File: src/rtl/bcd_conv_sched_if.sv
// bcd_conv_sched_if: requester, converter and result signals of the shared BCD converter scheduler
interface bcd_conv_sched_if #(
   parameter int NREQ  = 4,
   parameter int BIN_W = 12,
   parameter int BCD_W = 16
);
   logic [NREQ-1:0]         req;
   logic [NREQ*BIN_W-1:0]   bin_in;
   logic [NREQ-1:0]         ack;
   logic                    conv_start;
   logic [BIN_W-1:0]        conv_bin;
   logic                    conv_done;
   logic [BCD_W-1:0]        conv_bcd;
   logic [NREQ*BCD_W-1:0]   res_bcd;
   logic [NREQ-1:0]         res_valid;
   logic                    res_stb;
   logic [$clog2(NREQ)-1:0] res_id;
   logic                    busy;
   logic                    timeout_err;

   modport master (
      input  req, bin_in, conv_done, conv_bcd,
      output ack, conv_start, conv_bin, res_bcd, res_valid, res_stb, res_id, busy, timeout_err
   );

   modport slave (
      output req, bin_in, conv_done, conv_bcd,
      input  ack, conv_start, conv_bin, res_bcd, res_valid, res_stb, res_id, busy, timeout_err
   );
endinterface

File: src/rtl/bcd_conv_sched.sv
// bcd_conv_sched: round-robin sharing of one sequential binary-to-BCD converter among NREQ sources
module bcd_conv_sched #(
   parameter int NREQ    = 4,
   parameter int BIN_W   = 12,
   parameter int BCD_W   = 16,
   parameter int TIMEOUT = 64
) (
   input logic              clk,
   input logic              reset,
   bcd_conv_sched_if.master bus
);
   localparam int IW = $clog2(NREQ);
   localparam int CW = $clog2(TIMEOUT);
   localparam logic [1:0] IDLE  = 2'd0;
   localparam logic [1:0] START = 2'd1;
   localparam logic [1:0] WAIT  = 2'd2;

   logic [1:0]    state;
   logic [IW-1:0] last, gid, win, idx;
   logic [CW-1:0] cnt;
   logic          any;

   // round-robin winner: scan last+NREQ down to last+1 so the nearest pending requester is kept
   always_comb begin
      win = last;
      idx = last;
      any = 1'b0;
      for (int k = NREQ; k >= 1; k--) begin
         idx = IW'((int'(last) + k) % NREQ);
         if (bus.req[idx]) begin
            win = idx;
            any = 1'b1;
         end
      end
   end

   // grant, converter handshake with timeout, and per-requester result capture
   always_ff @(posedge clk or posedge reset) begin
      if (reset) begin
         state           <= IDLE;
         last            <= IW'(NREQ - 1);
         gid             <= '0;
         cnt             <= '0;
         bus.ack         <= '0;
         bus.conv_start  <= 1'b0;
         bus.conv_bin    <= '0;
         bus.res_bcd     <= '0;
         bus.res_valid   <= '0;
         bus.res_stb     <= 1'b0;
         bus.res_id      <= '0;
         bus.busy        <= 1'b0;
         bus.timeout_err <= 1'b0;
      end else begin
         bus.ack         <= '0;
         bus.conv_start  <= 1'b0;
         bus.res_stb     <= 1'b0;
         bus.timeout_err <= 1'b0;
         if (state == IDLE) begin
            if (any) begin
               state          <= START;
               gid            <= win;
               last           <= win;
               bus.conv_bin   <= bus.bin_in[int'(win)*BIN_W +: BIN_W];
               bus.ack        <= NREQ'(1) << win;
               bus.conv_start <= 1'b1;
               bus.busy       <= 1'b1;
            end
         end else if (state == START) begin
            state <= WAIT;
            cnt   <= '0;
         end else if (bus.conv_done) begin
            bus.res_bcd[int'(gid)*BCD_W +: BCD_W] <= bus.conv_bcd;
            bus.res_valid[gid] <= 1'b1;
            bus.res_stb        <= 1'b1;
            bus.res_id         <= gid;
            bus.busy           <= 1'b0;
            state              <= IDLE;
         end else if (cnt == CW'(TIMEOUT - 1)) begin
            bus.timeout_err <= 1'b1;
            bus.busy        <= 1'b0;
            state           <= IDLE;
         end else begin
            cnt <= cnt + CW'(1);
         end
      end
   end
endmodule

File: src/flat_wrapper.sv
// flat-port wrapper written by rule: the top's interface ports become plain ports
module bcd_conv_sched_flat 
#(
   parameter int NREQ    = 4,
   parameter int BIN_W   = 12,
   parameter int BCD_W   = 16,
   parameter int TIMEOUT = 64
)
  (clk, reset, bus_req, bus_bin_in, bus_conv_done, bus_conv_bcd, bus_ack, bus_conv_start, bus_conv_bin, bus_res_bcd, bus_res_valid, bus_res_stb, bus_res_id, bus_busy, bus_timeout_err);
  bcd_conv_sched_if #(.NREQ(NREQ), .BIN_W(BIN_W), .BCD_W(BCD_W)) bus_i ();
  input logic clk;
  input logic reset;
  input wire logic [$bits(bus_i.req)-1:0] bus_req;
  input wire logic [$bits(bus_i.bin_in)-1:0] bus_bin_in;
  input wire logic [$bits(bus_i.conv_done)-1:0] bus_conv_done;
  input wire logic [$bits(bus_i.conv_bcd)-1:0] bus_conv_bcd;
  output wire logic [$bits(bus_i.ack)-1:0] bus_ack;
  output wire logic [$bits(bus_i.conv_start)-1:0] bus_conv_start;
  output wire logic [$bits(bus_i.conv_bin)-1:0] bus_conv_bin;
  output wire logic [$bits(bus_i.res_bcd)-1:0] bus_res_bcd;
  output wire logic [$bits(bus_i.res_valid)-1:0] bus_res_valid;
  output wire logic [$bits(bus_i.res_stb)-1:0] bus_res_stb;
  output wire logic [$bits(bus_i.res_id)-1:0] bus_res_id;
  output wire logic [$bits(bus_i.busy)-1:0] bus_busy;
  output wire logic [$bits(bus_i.timeout_err)-1:0] bus_timeout_err;
  assign bus_i.req = bus_req;
  assign bus_i.bin_in = bus_bin_in;
  assign bus_i.conv_done = bus_conv_done;
  assign bus_i.conv_bcd = bus_conv_bcd;
  assign bus_ack = bus_i.ack;
  assign bus_conv_start = bus_i.conv_start;
  assign bus_conv_bin = bus_i.conv_bin;
  assign bus_res_bcd = bus_i.res_bcd;
  assign bus_res_valid = bus_i.res_valid;
  assign bus_res_stb = bus_i.res_stb;
  assign bus_res_id = bus_i.res_id;
  assign bus_busy = bus_i.busy;
  assign bus_timeout_err = bus_i.timeout_err;
  bcd_conv_sched #(.NREQ(NREQ), .BIN_W(BIN_W), .BCD_W(BCD_W), .TIMEOUT(TIMEOUT)) u_core (.clk(clk), .reset(reset), .bus(bus_i));
endmodule
File: config.mk
export PLATFORM = ihp-sg13g2
export DESIGN_NAME = bcd_conv_sched_flat
export DESIGN_NICKNAME = d
export VERILOG_FILES = /design/src/rtl/bcd_conv_sched_if.sv /design/src/rtl/bcd_conv_sched.sv /design/src/flat_wrapper.sv
export SDC_FILE = /design/constraint.sdc
export NUM_CORES = 1
export LEC_CHECK = 0
export ABC_CLOCK_PERIOD_IN_PS = 2700
export BUFFER_PORTS_ARGS = -buffer_cell sg13g2_buf_2
export CAP_MARGIN = 20
export CORE_ASPECT_RATIO = 0.6
export CORE_MARGIN = 20
export CORE_UTILIZATION = 31
export DETAILED_ROUTE_END_ITERATION = 8
export GPL_TIMING_DRIVEN = 0
export PLACE_DENSITY = 0.53
export SLEW_MARGIN = 20
export SYNTH_ARGS = -nofsm -noshare
export SYNTH_HDL_FRONTEND = slang
export SYNTH_SLANG_ARGS = --single-unit
export TNS_END_PERCENT = 5
File: constraint.sdc
create_clock -name clk -period 2.7 [get_ports clk]
set_clock_uncertainty 0.05 [all_clocks]
set_input_delay 0 -clock clk [delete_from_list [all_inputs] [get_ports clk]]
set_output_delay 0 -clock clk [all_outputs]
set_load 0.02 [all_outputs]
# After elaboration in Yosys (flattened, before gate mapping)
# Index checks and enable logic that the tools add are counted.
[op_classes]
add_sub_neg = 6
mul = 1
order_cmp = 6
eq_ne = 6
n_shift = 4
mux = 43
bitwise = 3
reduce_logical = 9
[op_table]
columns = ["op", "count"]
rows = [
  ["bitwise mux 64 bit", 1],
  ["variable shift 16 x 33 -> 64 bit, first input constant", 1],
  ["variable part select 16 x 33 -> 64 bit", 1],
  ["variable part select 48 x 32 -> 12 bit", 1],
  ["negation 6 -> 33 bit", 1],
  ["two-way mux 1 bit", 23],
  ["two-way mux 2 bit", 9],
  ["two-way mux 6 bit", 3],
  ["less-than comparator 2 x 3 -> 1 bit, second input constant", 5],
  ["AND reduction 3 bit", 3],
  ["binary-select mux 1 bit (select 2 bit)", 4],
  ["two-way mux 4 bit", 2],
  ["!= test 2 x 1 -> 1 bit, second input constant", 4],
  ["adder 6 x 1 -> 6 bit, second input constant", 1],
  ["equality test 6 bit, second input constant", 1],
  ["adder 2 x 1 -> 2 bit, second input constant", 2],
  ["adder 2 bit, second input constant", 2],
  ["multiplier 2 x 2 -> 4 bit, second input constant", 1],
  ["OR 4 bit", 1],
  ["AND reduction 2 bit", 2],
  ["nonzero test 4 bit", 1],
  ["left shift 1 x 2 -> 4 bit, first input constant", 1],
  ["nonzero test 3 bit", 1],
  ["demux 1 bit (select 2 bit)", 1],
  ["other kinds (5)", 6],
]
[word_totals]
reg_bits = 102
in_bits = 71
out_inout_bits = 90
wordCells = 91

# Longest topological paths before layout
# Gate-level depths: netlist (run 1).
[logic_depth]
word_depth = 10
depth_mapped = 7
depth_no_buf = 5

# Worst setup path after synthesis (run 1)
# No wires, ideal clock.
[synth_timing]
path_type = "register to register"
from = "register u_core.last[1]"
to = "register, netlist name u_core.bus.conv_bin[1]"
setup_ns = 0.138
t_arrival_ns = 0.931
required_time_ns = 2.512
slack_ns = 1.581
stages_incl_launch_ff = 7
path_buffers = 1
synth_period_minus_slack_ns = 1.119
cell_sequence = "dfrbpq_1 > nand2b_1 > a21oi_2 > nor3_2 > buf_8 > o21ai_1 > a221oi_1"
[synth_between]
elab_chain_cells = 9
word_cells_on_any_way = 23
cone_classes = "add/sub (4); mul (1); shift (1); mux (16); reduce/logical (1)"
[synth_lines]
columns = ["element", "line_no", "source"]
rows = [
  ["start, declared", "bcd_conv_sched.sv:19", "logic [IW-1:0] last, gid, win, idx;"],
  ["start signal, assigned", "bcd_conv_sched.sv:41", "last <= IW'(NREQ - 1);"],
  ["start signal, assigned", "bcd_conv_sched.sv:62", "last <= win;"],
  ["adder 2 x 1 -> 2 bit", "bcd_conv_sched.sv:29", "idx = IW'((int'(last) + k) % NREQ);"],
  ["binary-select mux 1 bit (select 2 bit)", "bcd_conv_sched.sv:30", "if (bus.req[idx]) begin"],
  ["two-way mux 1 bit (implied by the code)", "bcd_conv_sched.sv:30", ""],
  ["two-way mux 2 bit (4 in a row)", "bcd_conv_sched.sv:30", ""],
  ["multiplier 2 x 2 -> 4 bit", "bcd_conv_sched.sv:63", "bus.conv_bin <= bus.bin_in[int'(win)*BIN_W +: BIN_W];"],
  ["variable part select 48 x 32 -> 12 bit", "bcd_conv_sched.sv:63", ""],
]
# Several ways; a longest one is shown, not always the timed one. The select of a mux whose other input is x is not followed.
# A chain may end at the register's enable or synchronous reset.

# Final worst setup path (run 1)
[layout_timing]
from = "register u_core.last[1]"
to = "register, netlist name u_core.bus.conv_bin[1]"
[layout_between]
elab_chain_cells = 9
word_cells_on_any_way = 23
cone_classes = "add/sub (4); mul (1); shift (1); mux (16); reduce/logical (1)"
[layout_lines]
columns = ["element", "line_no"]
rows = [
  ["adder 2 x 1 -> 2 bit", "bcd_conv_sched.sv:29"],
  ["binary-select mux 1 bit (select 2 bit)", "bcd_conv_sched.sv:30"],
  ["two-way mux 1 bit (implied by the code)", "bcd_conv_sched.sv:30"],
  ["two-way mux 2 bit (4 in a row)", "bcd_conv_sched.sv:30"],
  ["multiplier 2 x 2 -> 4 bit", "bcd_conv_sched.sv:63"],
  ["variable part select 48 x 32 -> 12 bit", "bcd_conv_sched.sv:63"],
]
# Several ways; a longest one is shown, not always the timed one. The select of a mux whose other input is x is not followed.

==> results of run 1 <==
[final cells by class]
type / instances / area (sq um)
repair buffers: 247 / 2580
inverters: 7 / 39.9
clock inverters: 10 / 54.4
multi-input cells: 212 / 2700
clock buffers: 17 / 749
plain buffers: 16 / 189
flip-flops and latches: 102 / 5000
fillers: 1425 / 13600
[sequential cells by signal, summed over array words and instances (netlist names)]
signal and cells:
u_core.bus.res_bcd 64, u_core.bus.conv_bin 12, u_core.cnt 6, u_core.bus.ack 4, u_core.bus.res_valid 4, u_core.bus.res_id 2
u_core.gid 2, u_core.last 2, u_core.state 2, u_core.bus.busy 1, u_core.bus.conv_start 1, u_core.bus.res_stb 1
u_core.bus.timeout_err 1
[per-stage QoR]
step	setup WS (ns)	cells	area [sq um]
final	0.387	611	11300
after global routing	0.285	611	11300
after CTS	0.481	611	11300
after detailed placement	1.02	529	9610
after global placement	-0.0727	497	9370
after floorplan	0.687	337	7920
[cell usage after synthesis (5+ instances only)]
| master | number | area share |
|---|---|---|
| a22oi_1 | 12 | 0.016 |
| nand2_1 | 11 | 0.010 |
| buf_2 | 5 | 0.0057 |
| and2_1 | 18 | 0.021 |
| a21oi_1 | 6 | 0.0069 |
| nor2_1 | 24 | 0.022 |
| or4_1 | 12 | 0.022 |
| buf_1 | 6 | 0.0055 |
| or2_1 | 6 | 0.0069 |
| inv_1 | 6 | 0.0041 |
| dfrbpq_1 | 102 | 0.63 |
| o21ai_1 | 17 | 0.019 |
| mux2_1 | 64 | 0.15 |
| a221oi_1 | 13 | 0.024 |
[layer usage]
layer	wire, um	track usage	vias up
Metal1	-	-	1835
Metal3	9410	0.115	45
Metal5	0	0	-
Metal2	11200	0.174	1646
Metal4	196	0	0
[timing repair]
action | 4_1_cts | 5_1_grt
hold endpoints to repair | 83 | 0
setup buffers | 0 | 0
hold buffers | 55 | 0
gates resized for setup | 0 | 0
setup endpoints to repair | 0 | 0
[power breakdown]
| part | internal [mW] | switching (mW) |
|---|---|---|
| clock | 0.898 | 0.457 |
| sequential | 3.00 | 0.254 |
| combinational | 1.13 | 1.10 |
| total | 5.03 | 1.81 |
[critical path, cell delays in order (launching register included)]
cell and delay (ns):
dfrbpq_1 0.26, nand2_1 0.12, a21oi_2 0.19, or3_1 0.18, buf_2 0.11, buf_1 0.18, a22oi_1 0.12, dlygate4sd3_1 0.41
a221oi_1 0.14, dlygate4sd3_1 0.42
[cells by family after synthesis]
logic type | count (synthesis)
mux | 64
simple gates | 92
xor+xnor | 3
compound gates | 53
buf+inv | 23
flops | 102
[worst paths after layout]
check,endpoint,slack [ns],cells past startpoint
min in group asynchronous,u_core.bus.res_bcd[63],0.16,4
max in group asynchronous,u_core.bus.res_bcd[60],1.87,6
worst max register to register,u_core.bus.conv_bin[1],0.39,9
worst max-delay path,u_core.bus.conv_bin[1],0.39,9
worst min-delay path,u_core.bus.ack[3],0.04,4
worst min register to register,u_core.bus.res_valid[3],0.24,1
==> impl_metrics.toml, run 1 <==
[power]
power.static_leakage_nw = 945
power_mw = 6.84
power.density_nw_per_um2 = 605
vdd_drop_max_v = 0.00574

[synthesis]
synth_compound_area_frac = 0.0751
synth_mux_area_frac = 0.147
ys_types = 33
synth-xor-area-share = 0.00550
synth_area_sq_um = 7920
synth-simple-area-share = 0.113
yosys_warnings = 1
synth_nets = 408
yosysSeqAreaShare = 0.631
synth_comb_area_leader = "multiplexers"
ys_ff_latch = 102
synthFlopType = "dfrbpq_1"
synthCells = 337
synth.avg_cell_area_sq_um = 23.5

[routing]
wl_per_cell_um = 34.1
drt_wl_total_mm = 20.8
drc = 0
vias = 3526
ant_nets = 0
first_iter_violations = 112
vias_per_cell = 5.77
firstDrtPassIters = 4

[floorplan]
fp.dieW_um = 246
dieArea_sq_um = 40400
die_h_um = 164
io_pins = 161
tap_cells = 0
start_util = 0.318
core_sq_um = 24900
row_count = 32

[sta]
finalSetupViolCount = 0
max_freq_ghz = 0.432
slew-limit-headroom = 0.809
finalSetupTns_ns = 0
timing.hold.ws_ns = 0.0401
fin_crit_sh = 0.857
post-route-min-period_ns = 2.31
worst_pin_slew_ns = 0.478
rsz0062_at_grt = "no"
final-hold-violation-count = 0
drv_fanout = 1
finalMaxSlewViolations = 0

[run_status]
status = "complete, but fails checks"
violations = "max-fanout violations"

[final_layout]
layout_commonest_cell = "buf_2"
area_delta_synth_final_pct = 42.7
final_nets = 674
antenna_cells = 0
drive_above_1_share = 0.322
utilization = 0.454
final_cell_mix = "buf_2, dfrbpq_1, mux2_1"

[critical_path]
cp.required_ns = 2.82
crit_type = "reg -> reg"
r2r-start = "u_core.last[1]"
worstSetupStartpoint = "u_core.last[1]"
critPathArrivalTime_ns = 2.44
path_max_fanout = 8
start_kind = "register"
cp-end-kind = "register"

[global_route]
gr-total-overflow = 0
antenna_found_initial = 0
grt_first_pass_wirelength_mm = 31.2
grt_max_degree = 17
grt_pass1_vias = 3971
grt_use_total = 0.0703

[min_path]
min_path_type = "in -> reg"
worstHoldStart = "bus_req[1]"

[cts]
cts.sinks = 102
clkTransAtPathRegs_ns = 0.03
numCtsBuffers = 17
cts_tree = "built"
clockRootBuffer = "buf_8"
clock_latency_ns = 0.30
h-tree-depth = 4
clk_path_buf_depth = 2

[placement]
hpwlAfterDp_mm = 16.2
io_buffers = 160
gp_congestion = 0.542

[job]
drv_cap = 0
Power figures use the tool's default switching activity.
==> inputs of run 2 (changes only) <==
ABC_AREA = 1   (was unset)
GPL_ROUTABILITY_DRIVEN = 1   (was unset)
PLACE_DENSITY = 0.52   (was 0.53)
==> impl_metrics.toml, run 2 <==
[power]
power.density_nw_per_um2 = 618
vdd_drop_max_v = 0.00782
power.static_leakage_nw = 934
power_mw = 7.10

[critical_path]
start_kind = "register"
cp.required_ns = 2.83
critPathArrivalTime_ns = 2.48
crit_type = "reg -> reg"
reg2reg_to = "u_core.bus.conv_bin[0]"
r2r_cells = 16
r2r-start = "u_core.last[0]"
cp-end-kind = "register"
r2r_slack_ns = 0.35
path_max_fanout = 8

[floorplan]
fp.dieW_um = 249
io_pins = 161
core_sq_um = 25200
dieArea_sq_um = 41100
row_count = 32
start_util = 0.321
tap_cells = 0
die_h_um = 165

[routing]
first_iter_violations = 160
vias = 4101
wl_metal3_mm = 9.95
drc = 0
firstDrtPassIters = 4
vias_per_cell = 5.37
ant_nets = 0
wl_per_cell_um = 29.3
drt_wl_total_mm = 22.4
wl_metal2_mm = 12.1
metal4_length_um = 244

[min_path]
worstHoldStart = "bus_req[3]"
whs_endpoint = "u_core.bus.busy"
hold_depth = 8
min_path_type = "in -> reg"

[final_layout]
final_nets = 826
final_cell_mix = "buf_2, dfrbpq_1, nand2_1"
drive_above_1_share = 0.256
regMostFlops = "u_core.bus.res_bcd"
reg.largest.list = "u_core.bus.res_bcd (64), u_core.bus.conv_bin (12), u_core.cnt (6)"
layout_commonest_cell = "buf_2"
utilization = 0.456
antenna_cells = 0
largest_reg_flops = 64
fill_cells = 1532
area_delta_synth_final_pct = 41.9
final_area_sq_um = 11500

[synthesis]
synth_area_sq_um = 8100
synthMostInstantiatedCell = "dfrbpq_1"
synthFlopType = "dfrbpq_1"
synth_common_cells = "dfrbpq_1, nand2_1, nor2_1"
yosysSeqAreaShare = 0.617
yosysTopAreaCellShare = 0.617
synth.avg_cell_area_sq_um = 16.7
ys_ff_latch = 102
synth_nets = 556
synth.area.top_cells = "dfrbpq_1, nand2_1, nor2_1, a21oi_1, nor2b_1"
synthCells = 485
ys_types = 24
yosys_warnings = 1
yosysTopAreaCell = "dfrbpq_1"

[cts]
cts_tree = "built"
clock_latency_ns = 0.30
clockRootBuffer = "buf_8"
cts.sinks = 102
clkTransAtPathRegs_ns = 0.03
clk_path_buf_depth = 2
numCtsBuffers = 17
post_cts_resized = 0
h-tree-depth = 4

[sta]
post-route-min-period_ns = 2.35
max_freq_ghz = 0.426
finalSetupViolCount = 0
drv_fanout = 1
finalMaxSlewViolations = 0
final-hold-violation-count = 0
worst_pin_slew_ns = 0.259
finalSetupTns_ns = 0
fin_crit_sh = 0.869
setup_slack_ns = 0.354
rsz0062_at_grt = "no"
slew-limit-headroom = 0.897

[global_route]
grt_first_pass_wirelength_mm = 33.5
antenna_found_initial = 0
grt_pass1_vias = 4520
grt_use_total = 0.0734
grt_max_degree = 17
gr-total-overflow = 0

[job]
drv_cap = 0

[placement]
hpwlAfterDp_mm = 17.7
placed_area_sq_um = 9820
gp_congestion = 0.532
io_buffers = 160
preCtsSetupSlack_ns = 1.06

[run_status]
violations = "max-fanout violations"
status = "complete, but fails checks"
-- run 2: timing repair --
action                    CTS  global route
setup buffers               0             0
hold endpoints to repair   84             0
hold buffers               53             0
-- run 2: how the worst max path moves through the flow --
stage                             endpoint            from
finish              u_core.bus.conv_bin[0]  u_core.last[0]
floorplan                u_core.bus.ack[0]           reset
detailed placement  u_core.bus.conv_bin[1]  u_core.last[0]
CTS                 u_core.bus.conv_bin[0]  u_core.last[0]
global route        u_core.bus.conv_bin[7]  u_core.last[0]
global placement     u_core.bus.res_bcd[5]           reset
-- run 2: metrics by stage --
step	hold slack, ns	std cells
final	0.104	763
after global routing	0.115	763
after CTS	0.0915	763
after detailed placement	0.175	683
after global placement	0.174	645
after floorplan	0.0820	485
-- run 2: power by group --
group          internal, mW  total (mW)  switching (mW)
clock                 0.898        1.37           0.467
sequential             2.99        3.22           0.227
combinational          1.15        2.51            1.37
-- run 2: logic make-up after synthesis --
logic type      count (synthesis)  share of synthesized area
compound gates                 77                     0.0881
xor+xnor                        1                    0.00179
buf+inv                        61                     0.0520
flops                         102                      0.617
simple gates                  244                      0.241
-- run 2: per-layer routing --
metal	track usage	vias up	part of all wire
Metal5	0	-	0.0039
Metal3	0.120	53	0.44
Metal1	-	2171	-
Metal4	0	2	0.011
Metal2	0.181	1875	0.54
-- run 2: critical path, stage by stage, from the launching register on --
cell	delay, ns
dfrbpq_1	0.19
buf_8	0.09
inv_4	0.04
nand2_1	0.05
nand2_2	0.06
nand2_1	0.06
nand2b_1	0.10
nand2_2	0.10
a21oi_2	0.17
buf_2	0.15
buf_1	0.20
nand3_1	0.13
nand2_1	0.06
nor2b_1	0.03
dlygate4sd3_1	0.38
nand2_1	0.03
dlygate4sd3_1	0.36
-- run 2: area by class of cell --
cell class | instances | area (sq um) | area share
Clock buffer | 17 | 749 | 0.0652
Inverter | 39 | 223 | 0.0194
Timing Repair Buffer | 251 | 2590 | 0.226
Buffer | 22 | 198 | 0.0172
Multi-Input combinational cell | 322 | 2680 | 0.233
Sequential cell | 102 | 5000 | 0.435
Clock inverter | 10 | 54.4 | 0.00474
==> inputs of run 3 (changes only) <==
CELL_PAD_IN_SITES_DETAIL_PLACEMENT = 1   (was unset)
CELL_PAD_IN_SITES_GLOBAL_PLACEMENT = 2   (was unset)
CORE_MARGIN = 18   (was 20)
PLACE_DENSITY = 0.77   (was 0.52)
==> impl_metrics.toml, run 3 (synthesized netlist as in run 2, its figures left out) <==
[final_layout]
largest_reg_flops = 64
antenna_cells = 0
layout_commonest_cell = "buf_2"
final_cell_mix = "buf_2, dfrbpq_1, nand2_1"
reg.largest.list = "u_core.bus.res_bcd (64), u_core.bus.conv_bin (12), u_core.cnt (6)"
area_delta_synth_final_pct = 41.8
utilization = 0.456
drive_above_1_share = 0.256
final_nets = 824
regMostFlops = "u_core.bus.res_bcd"

[critical_path]
start_kind = "register"
critPathArrivalTime_ns = 2.55
r2r_cells = 15
path_max_fanout = 8
cp.required_ns = 2.83
crit_type = "reg -> reg"
cp-end-kind = "register"

[cts]
clk_path_buf_depth = 2
clkTransAtPathRegs_ns = 0.03
cts.sinks = 102
cts_setup_buffers = 0
clockRootBuffer = "buf_8"
h-tree-depth = 4
clock_latency_ns = 0.30
numCtsBuffers = 17
cts_tree = "built"
post_cts_resized = 0

[sta]
finalMaxSlewViolations = 0
post-route-min-period_ns = 2.42
slew-limit-headroom = 0.888
fin_crit_sh = 0.898
worst_pin_slew_ns = 0.281
setup_slack_ns = 0.277
drv_fanout = 1
rsz0062_at_grt = "no"
max_freq_ghz = 0.413
finalSetupViolCount = 0
final-hold-violation-count = 0

[routing]
vias_per_cell = 5.47
first_iter_violations = 156
wl_metal3_mm = 10.9
drc = 0
drt_wl_total_mm = 24.1
wl_per_cell_um = 31.6
wl_metal2_mm = 12.9
ant_nets = 0
vias = 4165
metal4_length_um = 303
firstDrtPassIters = 4

[power]
vdd_drop_max_v = 0.0109
power.density_nw_per_um2 = 625
power.static_leakage_nw = 870
power_mw = 7.18

[floorplan]
die_h_um = 161
row_count = 32
core_sq_um = 25200
io_pins = 161
start_util = 0.321
tap_cells = 0
fp.dieW_um = 245
dieArea_sq_um = 39400

[placement]
gp_congestion = 0.555
preCtsSetupSlack_ns = 1.02
io_buffers = 160
hpwlAfterDp_mm = 19.1

[run_status]
violations = "max-fanout violations"
status = "complete, but fails checks"

[global_route]
grt_use_total = 0.0807
grt_first_pass_wirelength_mm = 35.5
antenna_found_initial = 0
gr-total-overflow = 0
grt_max_degree = 17
grt_pass1_vias = 4575

[min_path]
min_path_type = "in -> async"

[job]
drv_cap = 0
==> run 3: power breakdown <==
part	internal [mW]	total (mW)	switching, mW
Combinational	1.16	2.58	1.42
Sequential	2.99	3.24	0.244
Clock	0.898	1.36	0.464
==> run 3: path summary, 6_finish.rpt <==
check,start,to,slack [ns]
max reg2reg,u_core.last[0],u_core.bus.conv_bin[11],0.28
min in group clk,bus_req[3],u_core.bus.busy,0.11
max,u_core.last[0],u_core.bus.conv_bin[11],0.28
max in group asynchronous,reset,u_core.bus.res_bcd[5],1.55
min,reset,u_core.bus.res_valid[2],0.08
min reg2reg,u_core.bus.res_bcd[13],u_core.bus.res_bcd[13],0.24
==> run 3: area by class of cell <==
class,count,area [sq um]
Fill cell,1748,13700
Sequential cell,102,5000
Multi-Input combinational cell,322,2680
Timing Repair Buffer,249,2580
Clock buffer,17,749
Inverter,39,223
Buffer,22,198
Clock inverter,10,54.4
==> run 3: critical path: stages (launching register included) <==
cell and delay [ns]:
dfrbpq_1 0.19, buf_8 0.09, inv_4 0.04, nand2_1 0.05, nand2_2 0.06, nand2_1 0.06, nand2b_1 0.10, nand2_2 0.10
a21oi_2 0.20, buf_2 0.15, buf_1 0.20, nand3_1 0.13, nor2b_1 0.09, dlygate4sd3_1 0.38, nand2_1 0.04, dlygate4sd3_1 0.36
==> run 3: layer usage <==
| metal | global-route usage | share of wire |
|---|---|---|
| Metal3 | 0.134 | 0.45 |
| Metal2 | 0.195 | 0.54 |
| Metal5 | 0 | 0 |
| Metal4 | 0 | 0.013 |
==> run 3: what timing repair did <==
item,CTS,global route
endpoints found under the setup margin,0,0
endpoints found under the hold margin,83,0
hold buffers,53,0
==> run 3: stage by stage <==
stage | area, sq um | cells | hold slack (ns) | setup TNS (ns)
floorplan | 8100 | 485 | 0.0820 | 0
global placement | 9550 | 645 | 0.185 | -7.57
detailed placement | 9810 | 681 | 0.194 | 0
CTS | 11500 | 761 | 0.0925 | 0
global route | 11500 | 761 | 0.115 | 0
finish | 11500 | 761 | 0.0825 | 0
